==> config.mk <==
export PLATFORM = asap7
export DESIGN_NAME = pll_phase_stepper
export DESIGN_NICKNAME = d
export VERILOG_FILES = /design/src/rtl/pll_ps_pkg.sv /design/src/rtl/pll_ps_timer.sv /design/src/rtl/pll_phase_stepper.sv
export SDC_FILE = /design/constraint.sdc
export NUM_CORES = 1
export LEC_CHECK = 0
export BUFFER_PORTS_ARGS = -buffer_cell BUFx2_ASAP7_75t_R
export CORE_MARGIN = 1.2
export CORE_UTILIZATION = 36
export CORNER = WC
export CTS_CLUSTER_SIZE = 12
export DETAILED_ROUTE_END_ITERATION = 6
export GPL_ROUTABILITY_DRIVEN = 0
export HOLD_SLACK_MARGIN = 3.0
export SLEW_MARGIN = 25
export SYNTH_ARGS = -nofsm -noshare
export SYNTH_HDL_FRONTEND = slang
export SYNTH_HIERARCHICAL = 1
export SYNTH_MINIMUM_KEEP_SIZE = 0
export SYNTH_SLANG_ARGS = --single-unit
==> constraint.sdc <==
# times in ps, capacitances in fF
create_clock -name clk -period 649 [get_ports clk]
set_input_delay 32.45 -clock clk [delete_from_list [all_inputs] [get_ports clk]]
set_output_delay 32.45 -clock clk [all_outputs]
set_load 5 [all_outputs]
==> src/rtl/pll_ps_pkg.sv <==
// Shared types and constants for the PLL dynamic phase-shift stepper.
package pll_ps_pkg;

    typedef enum logic [2:0] {
        ST_IDLE,
        ST_SETUP,
        ST_PULSE,
        ST_GAP,
        ST_RST,
        ST_WAIT,
        ST_DONE
    } state_t;

    localparam logic OP_STEP = 1'b0;
    localparam logic OP_HOME = 1'b1;

    localparam int POS_W = 6;

    function automatic int max_int(input int a, input int b);
        return (a > b) ? a : b;
    endfunction

endpackage

==> src/rtl/pll_ps_timer.sv <==
// Loadable down-counter that parks at zero; one instance times PULSE, GAP, RST and WAIT.
module pll_ps_timer #(
    parameter int CNT_W = 11
) (
    input  logic             clk,
    input  logic             rst_n,
    input  logic             load,
    input  logic [CNT_W-1:0] load_val,
    output logic             zero
);

    logic [CNT_W-1:0] cnt_q;
    logic [CNT_W-1:0] cnt_d;

    always_comb begin
        cnt_d = cnt_q;
        if (load) begin
            cnt_d = load_val;
        end else if (cnt_q != '0) begin
            cnt_d = cnt_q - CNT_W'(1);
        end
    end

    always_ff @(posedge clk or negedge rst_n) begin
        if (!rst_n) begin
            cnt_q <= '0;
        end else begin
            cnt_q <= cnt_d;
        end
    end

    assign zero = (cnt_q == '0);

endmodule

==> src/rtl/pll_phase_stepper.sv <==
// Sequences PLL dynamic phase-shift pulses and HOME resets from MCU commands,
// tracking the phase position of every PLL output.
module pll_phase_stepper
    import pll_ps_pkg::*;
#(
    parameter int NUM_OUT         = 2,
    parameter int STEPS_PER_CYCLE = 40,
    parameter int PULSE_CYC       = 2,
    parameter int GAP_CYC         = 8,
    parameter int RST_CYC         = 16,
    parameter int LOCK_WAIT       = 1024
) (
    input  logic                     clk,
    input  logic                     rst_n,
    input  logic                     cmd_valid,
    output logic                     cmd_ready,
    input  logic                     cmd_op,
    input  logic [2:0]               cmd_sel,
    input  logic                     cmd_dir,
    input  logic [7:0]               cmd_count,
    output logic                     done,
    output logic                     err,
    output logic                     busy,
    output logic [2:0]               ps_clksel,
    output logic                     ps_down,
    output logic                     ps_step,
    output logic                     pll_reset,
    output logic [NUM_OUT*POS_W-1:0] pos
);

    localparam int MAX_CYC = max_int(max_int(LOCK_WAIT, RST_CYC), max_int(PULSE_CYC, GAP_CYC));
    localparam int CNT_W   = $clog2(MAX_CYC + 1);

    state_t           state_q, state_d;
    logic             cmd_ready_q, cmd_ready_d;
    logic             done_q, done_d;
    logic             err_q, err_d;
    logic             busy_q, busy_d;
    logic [2:0]       ps_clksel_q, ps_clksel_d;
    logic             ps_down_q, ps_down_d;
    logic             ps_step_q, ps_step_d;
    logic             pll_reset_q, pll_reset_d;
    logic [7:0]       rem_q, rem_d;
    logic [POS_W-1:0] pos_q [NUM_OUT];
    logic [POS_W-1:0] pos_d [NUM_OUT];

    logic             tmr_load;
    logic [CNT_W-1:0] tmr_val;
    logic             tmr_zero;
    logic             sel_bad;

    assign sel_bad = (int'(cmd_sel) >= NUM_OUT);

    // Position wraps modulo STEPS_PER_CYCLE in either direction.
    function automatic logic [POS_W-1:0] step_pos(input logic [POS_W-1:0] p, input logic down);
        if (down) begin
            return (p == '0) ? POS_W'(STEPS_PER_CYCLE - 1) : p - POS_W'(1);
        end
        return (p == POS_W'(STEPS_PER_CYCLE - 1)) ? '0 : p + POS_W'(1);
    endfunction

    pll_ps_timer #(
        .CNT_W(CNT_W)
    ) u_timer (
        .clk     (clk),
        .rst_n   (rst_n),
        .load    (tmr_load),
        .load_val(tmr_val),
        .zero    (tmr_zero)
    );

    always_comb begin
        state_d     = state_q;
        done_d      = 1'b0;
        err_d       = 1'b0;
        ps_clksel_d = ps_clksel_q;
        ps_down_d   = ps_down_q;
        ps_step_d   = ps_step_q;
        pll_reset_d = pll_reset_q;
        rem_d       = rem_q;
        pos_d       = pos_q;
        tmr_load    = 1'b0;
        tmr_val     = '0;

        case (state_q)
            ST_IDLE: begin
                if (cmd_valid && cmd_ready_q) begin
                    if (cmd_op == OP_HOME) begin
                        state_d     = ST_RST;
                        pll_reset_d = 1'b1;
                        tmr_load    = 1'b1;
                        tmr_val     = CNT_W'(RST_CYC - 1);
                        for (int k = 0; k < NUM_OUT; k++) pos_d[k] = '0;
                    end else if (sel_bad || cmd_count == 8'd0) begin
                        state_d = ST_DONE;
                        done_d  = 1'b1;
                        err_d   = sel_bad;
                    end else begin
                        state_d     = ST_SETUP;
                        ps_clksel_d = cmd_sel;
                        ps_down_d   = cmd_dir;
                        rem_d       = cmd_count;
                    end
                end
            end
            ST_SETUP: begin
                state_d   = ST_PULSE;
                ps_step_d = 1'b1;
                tmr_load  = 1'b1;
                tmr_val   = CNT_W'(PULSE_CYC - 1);
                for (int k = 0; k < NUM_OUT; k++)
                    if (int'(ps_clksel_q) == k) pos_d[k] = step_pos(pos_q[k], ps_down_q);
            end
            ST_PULSE: begin
                if (tmr_zero) begin
                    state_d   = ST_GAP;
                    ps_step_d = 1'b0;
                    rem_d     = rem_q - 8'd1;
                    tmr_load  = 1'b1;
                    tmr_val   = CNT_W'(GAP_CYC - 1);
                end
            end
            ST_GAP: begin
                if (tmr_zero) begin
                    if (rem_q != 8'd0) begin
                        state_d   = ST_PULSE;
                        ps_step_d = 1'b1;
                        tmr_load  = 1'b1;
                        tmr_val   = CNT_W'(PULSE_CYC - 1);
                        for (int k = 0; k < NUM_OUT; k++)
                            if (int'(ps_clksel_q) == k) pos_d[k] = step_pos(pos_q[k], ps_down_q);
                    end else begin
                        state_d = ST_DONE;
                        done_d  = 1'b1;
                    end
                end
            end
            ST_RST: begin
                if (tmr_zero) begin
                    state_d     = ST_WAIT;
                    pll_reset_d = 1'b0;
                    tmr_load    = 1'b1;
                    tmr_val     = CNT_W'(LOCK_WAIT - 1);
                end
            end
            ST_WAIT: begin
                if (tmr_zero) begin
                    state_d = ST_DONE;
                    done_d  = 1'b1;
                end
            end
            ST_DONE: state_d = ST_IDLE;
            default: state_d = ST_IDLE;
        endcase

        cmd_ready_d = (state_d == ST_IDLE);
        busy_d      = (state_d != ST_IDLE);
    end

    always_ff @(posedge clk or negedge rst_n) begin
        if (!rst_n) begin
            state_q     <= ST_IDLE;
            cmd_ready_q <= 1'b0;
            done_q      <= 1'b0;
            err_q       <= 1'b0;
            busy_q      <= 1'b0;
            ps_clksel_q <= '0;
            ps_down_q   <= 1'b0;
            ps_step_q   <= 1'b0;
            pll_reset_q <= 1'b0;
            rem_q       <= '0;
            for (int k = 0; k < NUM_OUT; k++) pos_q[k] <= '0;
        end else begin
            state_q     <= state_d;
            cmd_ready_q <= cmd_ready_d;
            done_q      <= done_d;
            err_q       <= err_d;
            busy_q      <= busy_d;
            ps_clksel_q <= ps_clksel_d;
            ps_down_q   <= ps_down_d;
            ps_step_q   <= ps_step_d;
            pll_reset_q <= pll_reset_d;
            rem_q       <= rem_d;
            pos_q       <= pos_d;
        end
    end

    always_comb begin
        pos = '0;
        for (int k = 0; k < NUM_OUT; k++) pos[k*POS_W +: POS_W] = pos_q[k];
    end

    assign cmd_ready = cmd_ready_q;
    assign done      = done_q;
    assign err       = err_q;
    assign busy      = busy_q;
    assign ps_clksel = ps_clksel_q;
    assign ps_down   = ps_down_q;
    assign ps_step   = ps_step_q;
    assign pll_reset = pll_reset_q;

endmodule

==> results.sh, run 1 <==
export IMPL_outcome="finished clean"
export IMPL_fmax_achieved_ghz=1.650
export IMPL_rsz_0062_raised_after_global_routing="false"
export IMPL_m4_usage=0.01377
export IMPL_area_enclosed_by_the_die_boundary_sq_um=184.6
export IMPL_final_area_sq_um=51.61
export IMPL_ys_top_cells_by_area="DFFASRHQNx1_ASAP7_75t_R, AO21x1_ASAP7_75t_R, AND3x1_ASAP7_75t_R, INVx1_ASAP7_75t_R, NOR2x1_ASAP7_75t_R"
export IMPL_io_count=38
export IMPL_worst_slew_margin_rel=0.4005
export IMPL_cts_buffers=5
export IMPL_critPathMostFrequentCell="INVx1_ASAP7_75t_R"
export IMPL_finalSetupViolations=0
export IMPL_first_global_vias=3040
export IMPL_critPathTopFamily="compound AO/OA/AOI/OAI gates"
export IMPL_worst_margin_slew_ps=191.8
export IMPL_wl_per_cell_um=1.828
export IMPL_synthSimpleGateAreaFrac=0.2499
export IMPL_synth_xor_xnor_area_share=0.02493
export IMPL_power_density_cell_area_nw_per_um2=7078
export IMPL_dpl_hpwl_um=687.8
export IMPL_grt_busiest_layer="M2"
export IMPL_clockPowerShare=0.100
export IMPL_max_cap_violations=0
export IMPL_ys_seq_elements=44
export IMPL_m3_usage=0.1300
export IMPL_post_synth_cell_area_avg_sq_um=0.1344
export IMPL_cpPeakStageDelay_ps=121
export IMPL_syn2layout_area_growth_pct=14.60
export IMPL_die_x_um=13.59
export IMPL_yosysWarningCount=33
export IMPL_grt_m2_usage=0.1366
export IMPL_core_outline_area_sq_um=120.1
export IMPL_grt_start_max_net_pins=24
export IMPL_initial_core_util=0.3749
export IMPL_antenna_diode_count=0
export IMPL_timing_final_crit_share=0.9341
export IMPL_overall_routed_net_length_um=905
export IMPL_fin_worst_skew_ps=5.459
export IMPL_cts_root_buffer_cell="BUFx4_ASAP7_75t_R"
export IMPL_cts_htree_levels=2
export IMPL_synth_cells=335
export IMPL_crit_path_end_kind="register"
export IMPL_timing_final_hold_violations=0
export IMPL_filler_cell_count=645
export IMPL_drc_errors=0
export IMPL_final_period_minus_worst_setup_slack_ps=606.2
export IMPL_netlist_cell_type_count=43
export IMPL_cts_clk_slew_worst_paths_ps=36
export IMPL_power_share_sequential=0.342
export IMPL_detailed_place_area_sq_um=50.05
export IMPL_power_switching_mw=0.1578
export IMPL_ant_nets=0
export IMPL_critical_path_rt_ps=730
export IMPL_num_rows=40
export IMPL_yosysSeqAreaShare=0.3703
export IMPL_worst_path_max_delay_cell="DFFASRHQNx1_ASAP7_75t_R"
export IMPL_pwr_share_comb=0.558
export IMPL_internal_power_mw=0.2070
export IMPL_overflow=0
export IMPL_r2r_setup_slack_ps=43
export IMPL_cp_arrival_ps=687
export IMPL_crit_type="register to register"
export IMPL_die_y_um=13.59
export IMPL_final_setup_tns_ps=0
export IMPL_cts_post_setup_buffers_inserted=0
export IMPL_gr_usage_all_layers=0.06128
export IMPL_grt_pass1_wl_um=1465
export IMPL_power_leakage_nw=497.4
export IMPL_synth_top_cell_by_area="DFFASRHQNx1_ASAP7_75t_R"
export IMPL_yosys_area_share_adder=0
export IMPL_crit_path_cell_trace="AND4x2 > NAND3x2 > INVx1 > AND4x1 > AO32x1 > AO21x1 > INVx1 > OA211x2 > AO21x2"
export IMPL_timing_critical_path_from_type="register"
export IMPL_dr_pass1_iterations=4
export IMPL_place_detailed_instances=477
export IMPL_post_route_cells_drive_above_1_share=0.3157
export IMPL_synth_cell_area_sq_um=45.04
export IMPL_layout_nets=430
export IMPL_clock_path_buffers=2
export IMPL_switching_share=0.4321
export IMPL_detail_route_iter0_violations=65
export IMPL_synth_comb_area_leader="compound AO/OA/AOI/OAI gates"
export IMPL_via_per_inst=6.772
export IMPL_synth_compound_area_share=0.2629
export IMPL_num_vias=3352
export IMPL_synth_top_area_frac=0.3703
export IMPL_io_buffer_count=37
export IMPL_numClockSinks=44
export IMPL_min_delay_path_class="input pin to register"
export IMPL_finish_utilization=0.4296
export IMPL_clkLatencyLatePin_ps=82
export IMPL_worst_path_max_fanout=11
export IMPL_report_final_slew_viol_count=0
export IMPL_tritoncts="done"
export IMPL_critical_path_buf_inv_count=2
export IMPL_irDropWorstVdd_v=0.002415
export IMPL_fin_cells=495
worst register-to-register path: cells and delay by family (launching register included):
kind	cells	stage delay, ps
AO/OA/AOI/OAI	4	199
buffers and inverters	2	93
flip-flops	1	121
AND/OR/NAND/NOR	3	192
synth_stat cells:
library cell             count
OA211x2_ASAP7_75t_R         10
AO22x1_ASAP7_75t_R           7
NOR2x1_ASAP7_75t_R          18
NAND3x2_ASAP7_75t_R          1
AND4x1_ASAP7_75t_R          15
OA21x2_ASAP7_75t_R          13
OAI21x1_ASAP7_75t_R          9
AOI22x1_ASAP7_75t_R          1
AOI211x1_ASAP7_75t_R         3
AO221x2_ASAP7_75t_R          2
OR3x2_ASAP7_75t_R            1
DFFASRHQNx1_ASAP7_75t_R     44
AO21x2_ASAP7_75t_R           6
OR4x1_ASAP7_75t_R            6
AO221x1_ASAP7_75t_R          4
AND4x2_ASAP7_75t_R           3
AO31x2_ASAP7_75t_R           3
AND5x1_ASAP7_75t_R           3
INVx1_ASAP7_75t_R           37
XNOR2x2_ASAP7_75t_R          3
AO32x1_ASAP7_75t_R           4
OR2x2_ASAP7_75t_R            4
AND2x2_ASAP7_75t_R          12
TIEHIx1_ASAP7_75t_R          2
AND3x2_ASAP7_75t_R           1
OR3x1_ASAP7_75t_R           12
INVx2_ASAP7_75t_R            3
OA22x2_ASAP7_75t_R           2
TIELOx1_ASAP7_75t_R          1
AOI21x1_ASAP7_75t_R          5
INVx3_ASAP7_75t_R            1
NAND3x1_ASAP7_75t_R          1
AND2x4_ASAP7_75t_R           1
AND3x1_ASAP7_75t_R          19
BUFx2_ASAP7_75t_R            7
NOR3x1_ASAP7_75t_R           2
NAND2x1_ASAP7_75t_R         15
AO21x1_ASAP7_75t_R          31
BUFx3_ASAP7_75t_R            7
BUFx6f_ASAP7_75t_R           7
NAND2x2_ASAP7_75t_R          2
XOR2x2_ASAP7_75t_R           4
OAI22x1_ASAP7_75t_R          3
cells in the final DEF, fill, tap and decap left out, types with 5 or more instances in the layout:
| master | synthesis | final |
|---|---|---|
| AND2x2_ASAP7_75t_R | 12 | 12 |
| AND3x1_ASAP7_75t_R | 19 | 19 |
| AND4x1_ASAP7_75t_R | 15 | 15 |
| AO21x1_ASAP7_75t_R | 31 | 31 |
| AO21x2_ASAP7_75t_R | 6 | 6 |
| AO22x1_ASAP7_75t_R | 7 | 7 |
| AOI21x1_ASAP7_75t_R | 5 | 5 |
| BUFx2_ASAP7_75t_R | 7 | 53 |
| BUFx4_ASAP7_75t_R | 0 | 5 |
| DFFASRHQNx1_ASAP7_75t_R | 44 | 44 |
| INVx1_ASAP7_75t_R | 37 | 37 |
| NAND2x1_ASAP7_75t_R | 15 | 15 |
| NOR2x1_ASAP7_75t_R | 18 | 18 |
| OA211x2_ASAP7_75t_R | 10 | 10 |
| OA21x2_ASAP7_75t_R | 13 | 13 |
| OAI21x1_ASAP7_75t_R | 9 | 9 |
| OR3x1_ASAP7_75t_R | 12 | 12 |
| OR4x1_ASAP7_75t_R | 6 | 6 |
| TIEHIx1_ASAP7_75t_R | 2 | 44 |
final cells by class:
class | count | area (sq um) | area share
Clock buffer | 8 | 0.8311 | 0.01610
Multi-Input combinational cell | 226 | 24.22 | 0.4692
Sequential cell | 44 | 16.68 | 0.3232
Timing Repair Buffer | 51 | 3.718 | 0.07203
Inverter | 41 | 1.866 | 0.03616
Tie cell | 45 | 1.968 | 0.03814
Tap cell | 80 | 2.333 | 0.04520
worst paths after layout:
kind	cells after the start	endpoint	from
max in group asynchronous	3	u_timer/cnt_q[2]	rst_n
setup / recovery	9	u_timer/cnt_q[2]	u_timer/cnt_q[0]
setup reg to reg	9	u_timer/cnt_q[2]	u_timer/cnt_q[0]
hold / removal	4	rem_q[6]	cmd_count[6]
min in group asynchronous	3	pos[5]	rst_n
hold reg to reg	1	pll_reset	pll_reset
registers in the layout (all words and copies together) (netlist names):
name and count:
busy 1, cmd_ready 1, done 1, err 1, pll_reset 1, pos 12, ps_clksel 3, ps_down 1
ps_step 1, rem_q 8, state_q 3, u_timer/cnt_q 11
metal layers:
| layer | wire (um) | part of all wire |
|---|---|---|
| M7 | 0 | 0 |
| M6 | 0 | 0 |
| M5 | 28 | 0.031 |
| M4 | 56 | 0.062 |
| M3 | 478 | 0.53 |
| M2 | 341 | 0.38 |
per-stage QoR:
stage                     setup WS (ps)  total power [mW]  hold WS (ps)
after floorplan                   19.89            0.3143         4.202
after global placement            54.03            0.3277         67.95
after detailed placement          46.61            0.3293         67.25
after CTS                         43.30            0.3667         3.165
after global routing              22.36            0.3811         3.995
final                             42.78            0.3653         6.853
cell families (layout without fill, tap and decap cells):
kind of cell,Yosys count,count (layout)
buf+inv,62,100
other cells,3,45
compound gates,103,103
flops,44,44
xor+xnor,7,7
simple gates,116,116
timing repair:
item / in CTS / in global routing
resized for setup: 0 / 0
hold buffers: 9 / 1
endpoints found under the hold margin: 26 / 1
power groups by stage:
stage	registers (mW)	logic, mW	clock network, mW
detailed placement	0.126	0.203	0
finish	0.125	0.204	0.0366
global placement	0.126	0.202	0
CTS	0.125	0.205	0.0374
global route	0.127	0.214	0.0395
floorplan	0.116	0.199	0
No activity file was read; power rests on OpenSTA's default activity.
==> run 2: changes to the inputs <==
==> constraint.sdc (replaced) <==
# times in ps, capacitances in fF
create_clock -name clk -period 570 [get_ports clk]
set_input_delay 28.5 -clock clk [delete_from_list [all_inputs] [get_ports clk]]
set_output_delay 28.5 -clock clk [all_outputs]
set_load 5 [all_outputs]
==> run 2 against run 1 <==
  * Cell count is 3.2% higher
  * Worst setup slack got worse by 28 ps
  * Via count is 2.8% higher
  * Clock-buffer cell count fell by 1
  * Largest cell class unchanged
==> results.sh, run 2 (same netlist as run 1, synthesis figures left out) <==
export IMPL_cts_htree_levels=2
export IMPL_min_delay_path_class="input pin to asynchronous set/reset pin"
export IMPL_cts_buffers=5
export IMPL_final_period_minus_worst_setup_slack_ps=554.7
export IMPL_grt_start_max_net_pins=30
export IMPL_gr_usage_all_layers=0.06337
export IMPL_worst_slew_margin_rel=0.3673
export IMPL_critical_path_rt_ps=647
export IMPL_via_per_inst=6.744
export IMPL_clock_path_buffers=2
export IMPL_reg2reg_from="u_timer/cnt_q[9]"
export IMPL_detailed_place_area_sq_um=50.84
export IMPL_crit_type="register to register"
export IMPL_mostFrequentLayoutCell="BUFx2_ASAP7_75t_R"
export IMPL_timing_final_crit_share=0.9732
export IMPL_power_density_cell_area_nw_per_um2=8074
export IMPL_fin_worst_skew_ps=6.333
export IMPL_crit_path_end_kind="register"
export IMPL_dr_pass1_iterations=3
export IMPL_io_count=38
export IMPL_syn2layout_area_growth_pct=17.55
export IMPL_detail_route_iter0_violations=86
export IMPL_num_vias=3446
export IMPL_regToRegEndpoint="u_timer/cnt_q[5]"
export IMPL_overflow=0
export IMPL_max_cap_violations=0
export IMPL_dpl_hpwl_um=704.5
export IMPL_clkLatencyLatePin_ps=83
export IMPL_timing_critical_path_from_type="register"
export IMPL_ant_nets=0
export IMPL_area_enclosed_by_the_die_boundary_sq_um=184.6
export IMPL_worst_r2r_cell_count=9
export IMPL_cts_root_buffer_cell="BUFx4_ASAP7_75t_R"
export IMPL_worst_margin_slew_ps=202.5
export IMPL_finalSetupViolations=0
export IMPL_finish_utilization=0.4407
export IMPL_die_y_um=13.59
export IMPL_report_final_slew_viol_count=0
export IMPL_r2r_setup_slack_ps=15
export IMPL_wl_per_cell_um=1.795
export IMPL_numClockSinks=44
export IMPL_cts_clk_slew_worst_paths_ps=40
export IMPL_final_cell_mix="BUFx2_ASAP7_75t_R, DFFASRHQNx1_ASAP7_75t_R, TIEHIx1_ASAP7_75t_R, INVx1_ASAP7_75t_R, AO21x1_ASAP7_75t_R"
export IMPL_grt_pass1_wl_um=1531
export IMPL_irDropWorstVdd_v=0.002861
export IMPL_initial_core_util=0.3749
export IMPL_largest_register_ff_count=12
export IMPL_power_leakage_nw=522.1
export IMPL_layout_nets=446
export IMPL_first_global_vias=3154
export IMPL_post_route_cells_drive_above_1_share=0.3480
export IMPL_worst_path_max_fanout=11
export IMPL_cp_arrival_ps=632
export IMPL_overall_routed_net_length_um=917
export IMPL_core_outline_area_sq_um=120.1
export IMPL_drc_errors=0
export IMPL_io_buffer_count=37
export IMPL_timing_final_hold_violations=0
export IMPL_die_x_um=13.59
export IMPL_tritoncts="done"
export IMPL_fmax_achieved_ghz=1.803
export IMPL_final_area_sq_um=52.94
export IMPL_rsz_0062_raised_after_global_routing="false"
export IMPL_num_rows=40
export IMPL_outcome="finished clean"
export IMPL_antenna_diode_count=0
run 2: cell type report:
class	instances	area (sq um)
clock buffer	7	0.8602
clock inverter	1	0.07290
fill	643	67.20
inverter	41	1.910
multi-input combinational	226	24.23
sequential	44	16.68
tap	80	2.333
tie	45	1.968
timing repair buffer	67	4.884
run 2: worst max-delay path: stages (launching register included):
cell,delay (ps)
DFFASRHQNx1_ASAP7_75t_R,112
AND4x2_ASAP7_75t_R,75
NAND3x2_ASAP7_75t_R,33
INVx3_ASAP7_75t_R,29
AND4x1_ASAP7_75t_R,61
AO32x1_ASAP7_75t_R,52
AO21x2_ASAP7_75t_R,45
INVx2_ASAP7_75t_R,37
OA211x2_ASAP7_75t_R,64
AO21x2_ASAP7_75t_R,39
run 2: repair_timing:
| action | in CTS | in global routing |
|---|---|---|
| hold buffers | 11 | 4 |
| gates resized for setup | 0 | 0 |
| endpoints found under the setup margin | 0 | 2 |
| endpoints found under the hold margin | 33 | 4 |
| setup buffers | 0 | 1 |
run 2: metrics by stage:
stage	instances	hold WS (ps)	total power, mW	setup TNS [ps]	setup slack [ps]
after global placement	487	65.28	0.3797	0	33.75
after detailed placement	487	65.43	0.3816	0	20.62
after global routing	511	3.214	0.4462	0	3.505
after CTS	506	3.687	0.4280	0	15.05
final	511	1.078	0.4275	0	15.26
after floorplan	377	0.2522	0.3589	-0.9316	-0.3105
run 2: worst max-delay path by stage:
stage	start	end	slack (ps)	cells past startpoint
floorplan	u_timer/cnt_q[0]	u_timer/cnt_q[4]	-0.3	11
global placement	u_timer/cnt_q[3]	u_timer/cnt_q[2]	34	9
detailed placement	u_timer/cnt_q[3]	u_timer/cnt_q[2]	21	9
CTS	u_timer/cnt_q[3]	u_timer/cnt_q[5]	15	9
global route	u_timer/cnt_q[9]	u_timer/cnt_q[5]	4	9
finish	u_timer/cnt_q[9]	u_timer/cnt_q[5]	15	9
run 2: report_power, final:
group          total [mW]  switching (mW)  internal (mW)
sequential          0.134          0.0307          0.103
clock              0.0452          0.0230         0.0222
combinational       0.248           0.130          0.118
total               0.427           0.183          0.244
run 2: per-layer routing:
layer  track usage  vias to the layer above  share of wire  routed length [um]
M4         0.01880                       27          0.072                  66
M7               0                        -              0                   0
M6               0                        0              0                   0
M1               -                     1329              -                   -
M3          0.1237                      153           0.49                 450
M2          0.1514                     1937           0.41                 378
M5         0.01605                        0          0.024                  22
==> run 3: changes to the inputs <==
--- a/config.mk
+++ b/config.mk
@@ -5,12 +5,12 @@
 export SDC_FILE = /design/constraint.sdc
 export NUM_CORES = 1
 export LEC_CHECK = 0
-export BUFFER_PORTS_ARGS = -buffer_cell BUFx2_ASAP7_75t_R
 export CORE_MARGIN = 1.2
 export CORE_UTILIZATION = 36
 export CORNER = WC
 export CTS_CLUSTER_SIZE = 12
 export DETAILED_ROUTE_END_ITERATION = 6
+export DONT_BUFFER_PORTS = 1
 export GPL_ROUTABILITY_DRIVEN = 0
 export HOLD_SLACK_MARGIN = 3.0
 export SLEW_MARGIN = 25
==> run 3 against run 2 <==
  * Critical path depth unchanged
  * Fmax up 2.4%
  * Combinational power down 3%
  * Critical path type unchanged
  * Highest routed layer unchanged
==> results.sh, run 3 (same netlist as run 1, synthesis figures left out) <==
export IMPL_outcome="finished clean"
export IMPL_tritoncts="done"
export IMPL_min_delay_path_class="input pin to register"
export IMPL_clkLatencyLatePin_ps=82
export IMPL_crit_path_end_kind="register"
export IMPL_internal_power_mw=0.2380
export IMPL_detail_route_wirelength_m2_um=351
export IMPL_regToRegEndpoint="u_timer/cnt_q[9]"
export IMPL_reg2reg_from="u_timer/cnt_q[3]"
export IMPL_max_cap_violations=0
export IMPL_num_vias=3353
export IMPL_power_switching_mw=0.1821
export IMPL_worst_path_max_delay_cell="DFFASRHQNx1_ASAP7_75t_R"
export IMPL_layout_nets=426
export IMPL_timing_final_hold_violations=0
export IMPL_power_share_sequential=0.325
export IMPL_detail_route_iter0_violations=134
export IMPL_num_rows=40
export IMPL_io_count=38
export IMPL_final_period_minus_worst_setup_slack_ps=541.8
export IMPL_pwr_share_comb=0.573
export IMPL_grt_start_max_net_pins=45
export IMPL_via_per_inst=6.829
export IMPL_routed_wl_m4_um=87
export IMPL_rsz_0062_raised_after_global_routing="false"
export IMPL_clock_path_buffers=2
export IMPL_crit_type="register to register"
export IMPL_cts_clk_slew_worst_paths_ps=38
export IMPL_overflow=0
export IMPL_fmax_achieved_ghz=1.846
export IMPL_dpl_hpwl_um=671.2
export IMPL_worst_path_max_fanout=14
export IMPL_cts_htree_levels=2
export IMPL_final_cell_mix="BUFx2_ASAP7_75t_R, DFFASRHQNx1_ASAP7_75t_R, TIEHIx1_ASAP7_75t_R, INVx1_ASAP7_75t_R, AO21x1_ASAP7_75t_R"
export IMPL_antenna_diode_count=0
export IMPL_die_y_um=13.59
export IMPL_final_area_sq_um=51.57
export IMPL_crit_start="u_timer/cnt_q[3]"
export IMPL_post_route_cells_drive_above_1_share=0.3163
export IMPL_cts_root_buffer_cell="BUFx4_ASAP7_75t_R"
export IMPL_critical_path_buf_inv_count=2
export IMPL_drc_errors=0
export IMPL_die_x_um=13.59
export IMPL_irDropWorstVdd_v=0.003218
export IMPL_mostFrequentLayoutCell="BUFx2_ASAP7_75t_R"
export IMPL_first_global_vias=3112
export IMPL_timing_critical_path_from_type="register"
export IMPL_timing_final_crit_share=0.9505
export IMPL_worst_r2r_cell_count=9
export IMPL_syn2layout_area_growth_pct=14.50
export IMPL_area_enclosed_by_the_die_boundary_sq_um=184.6
export IMPL_overall_routed_net_length_um=919
export IMPL_io_buffer_count=0
export IMPL_core_outline_area_sq_um=120.1
export IMPL_dr_pass1_iterations=2
export IMPL_detailed_place_area_sq_um=48.07
export IMPL_cts_buffers=5
export IMPL_power_leakage_nw=493.6
export IMPL_critical_path_depth=9
export IMPL_numClockSinks=44
export IMPL_r2r_setup_slack_ps=28
export IMPL_switching_share=0.4329
export IMPL_initial_core_util=0.3749
export IMPL_critical_path_rt_ps=625
export IMPL_cp_arrival_ps=597
export IMPL_crit_path_cell_trace="AND4x2 > NAND3x2 > INVx3 > AND4x1 > AO32x1 > AO21x2 > BUFx3 > AO21x1 > OA22x2"
export IMPL_detailroute_wirelength_m3_um=450
export IMPL_grt_pass1_wl_um=1492
export IMPL_worst_slew_margin_rel=0.3982
export IMPL_ant_nets=0
export IMPL_power_density_cell_area_nw_per_um2=8155
export IMPL_critPathTopFamily="simple AND/OR/NAND/NOR gates"
export IMPL_crit_end="u_timer/cnt_q[9]"
export IMPL_worst_margin_slew_ps=192.6
export IMPL_largest_register_ff_count=12
export IMPL_finalSetupViolations=0
export IMPL_gr_usage_all_layers=0.06186
export IMPL_wl_per_cell_um=1.872
export IMPL_report_final_slew_viol_count=0
export IMPL_cpPeakStageDelay_ps=103
export IMPL_fin_worst_skew_ps=5.113
export IMPL_finish_utilization=0.4292
export IMPL_clockPowerShare=0.102
[run 3: timing repair]
| item | in CTS | in global routing |
|---|---|---|
| hold buffers | 32 | 1 |
| hold endpoints to repair | 60 | 1 |
| setup buffers | 0 | 1 |
| endpoints found under the setup margin | 0 | 3 |
[run 3: metal layers]
metal  track usage  share of wire  up-vias
M7               0              0        -
M6               0              0        0
M5         0.01605          0.032        0
M4         0.02252          0.095       26
M3          0.1247           0.49      149
M2          0.1388           0.38     1889
M1               -              -     1289
[run 3: cell type report]
| cell class | count | area, sq um |
|---|---|---|
| tap | 80 | 2.333 |
| multi-input combinational | 226 | 24.23 |
| sequential | 44 | 16.68 |
| clock buffer | 7 | 0.7873 |
| tie | 45 | 1.968 |
| timing repair buffer | 47 | 3.587 |
| inverter | 41 | 1.910 |
| fill | 653 | 68.57 |
| clock inverter | 1 | 0.07290 |
[run 3: power groups by stage]
| stage | logic, mW | clock network (mW) | registers [mW] |
|---|---|---|---|
| 6_report | 0.241 | 0.0431 | 0.137 |
| 5_1_grt | 0.253 | 0.0462 | 0.139 |
| 4_1_cts | 0.240 | 0.0442 | 0.137 |
| 3_5_place_dp | 0.229 | 0 | 0.138 |
| 3_3_place_gp | 0.228 | 0 | 0.138 |
| 2_1_floorplan | 0.227 | 0 | 0.132 |
[run 3: worst reg2reg max path, stage by stage (launching register included)]
cell                     delay, ps
DFFASRHQNx1_ASAP7_75t_R        103
AND4x2_ASAP7_75t_R              82
NAND3x2_ASAP7_75t_R             36
INVx3_ASAP7_75t_R               30
AND4x1_ASAP7_75t_R              61
AO32x1_ASAP7_75t_R              53
AO21x2_ASAP7_75t_R              35
BUFx3_ASAP7_75t_R               48
AO21x1_ASAP7_75t_R              35
OA22x2_ASAP7_75t_R              32
[run 3: per-stage QoR]
step / TNS, ps / instances / hold WS (ps) / setup slack, ps / power, mW
after floorplan: -0.9316 / 377 / 0.2522 / -0.3105 / 0.3589
after global placement: 0 / 449 / 2.500 / 31.41 / 0.3658
after detailed placement: 0 / 449 / 2.333 / 14.71 / 0.3674
after CTS: 0 / 489 / 3.191 / 7.151 / 0.4205
after global routing: 0 / 491 / 6.717 / 9.696 / 0.4379
final: 0 / 491 / 9.842 / 28.22 / 0.4206
[run 3: worst min-delay path by stage]
stage / startpoint / end / slack, ps / cells past startpoint
finish: cmd_valid / rem_q[1] / 10 / 4
global route: cmd_valid / rem_q[1] / 7 / 4
CTS: cmd_count[4] / rem_q[4] / 3 / 3
detailed placement: rst_n / pos[11] / 2 / 0
global placement: rst_n / pos[11] / 2 / 0
floorplan: rst_n / busy / 0.3 / 0
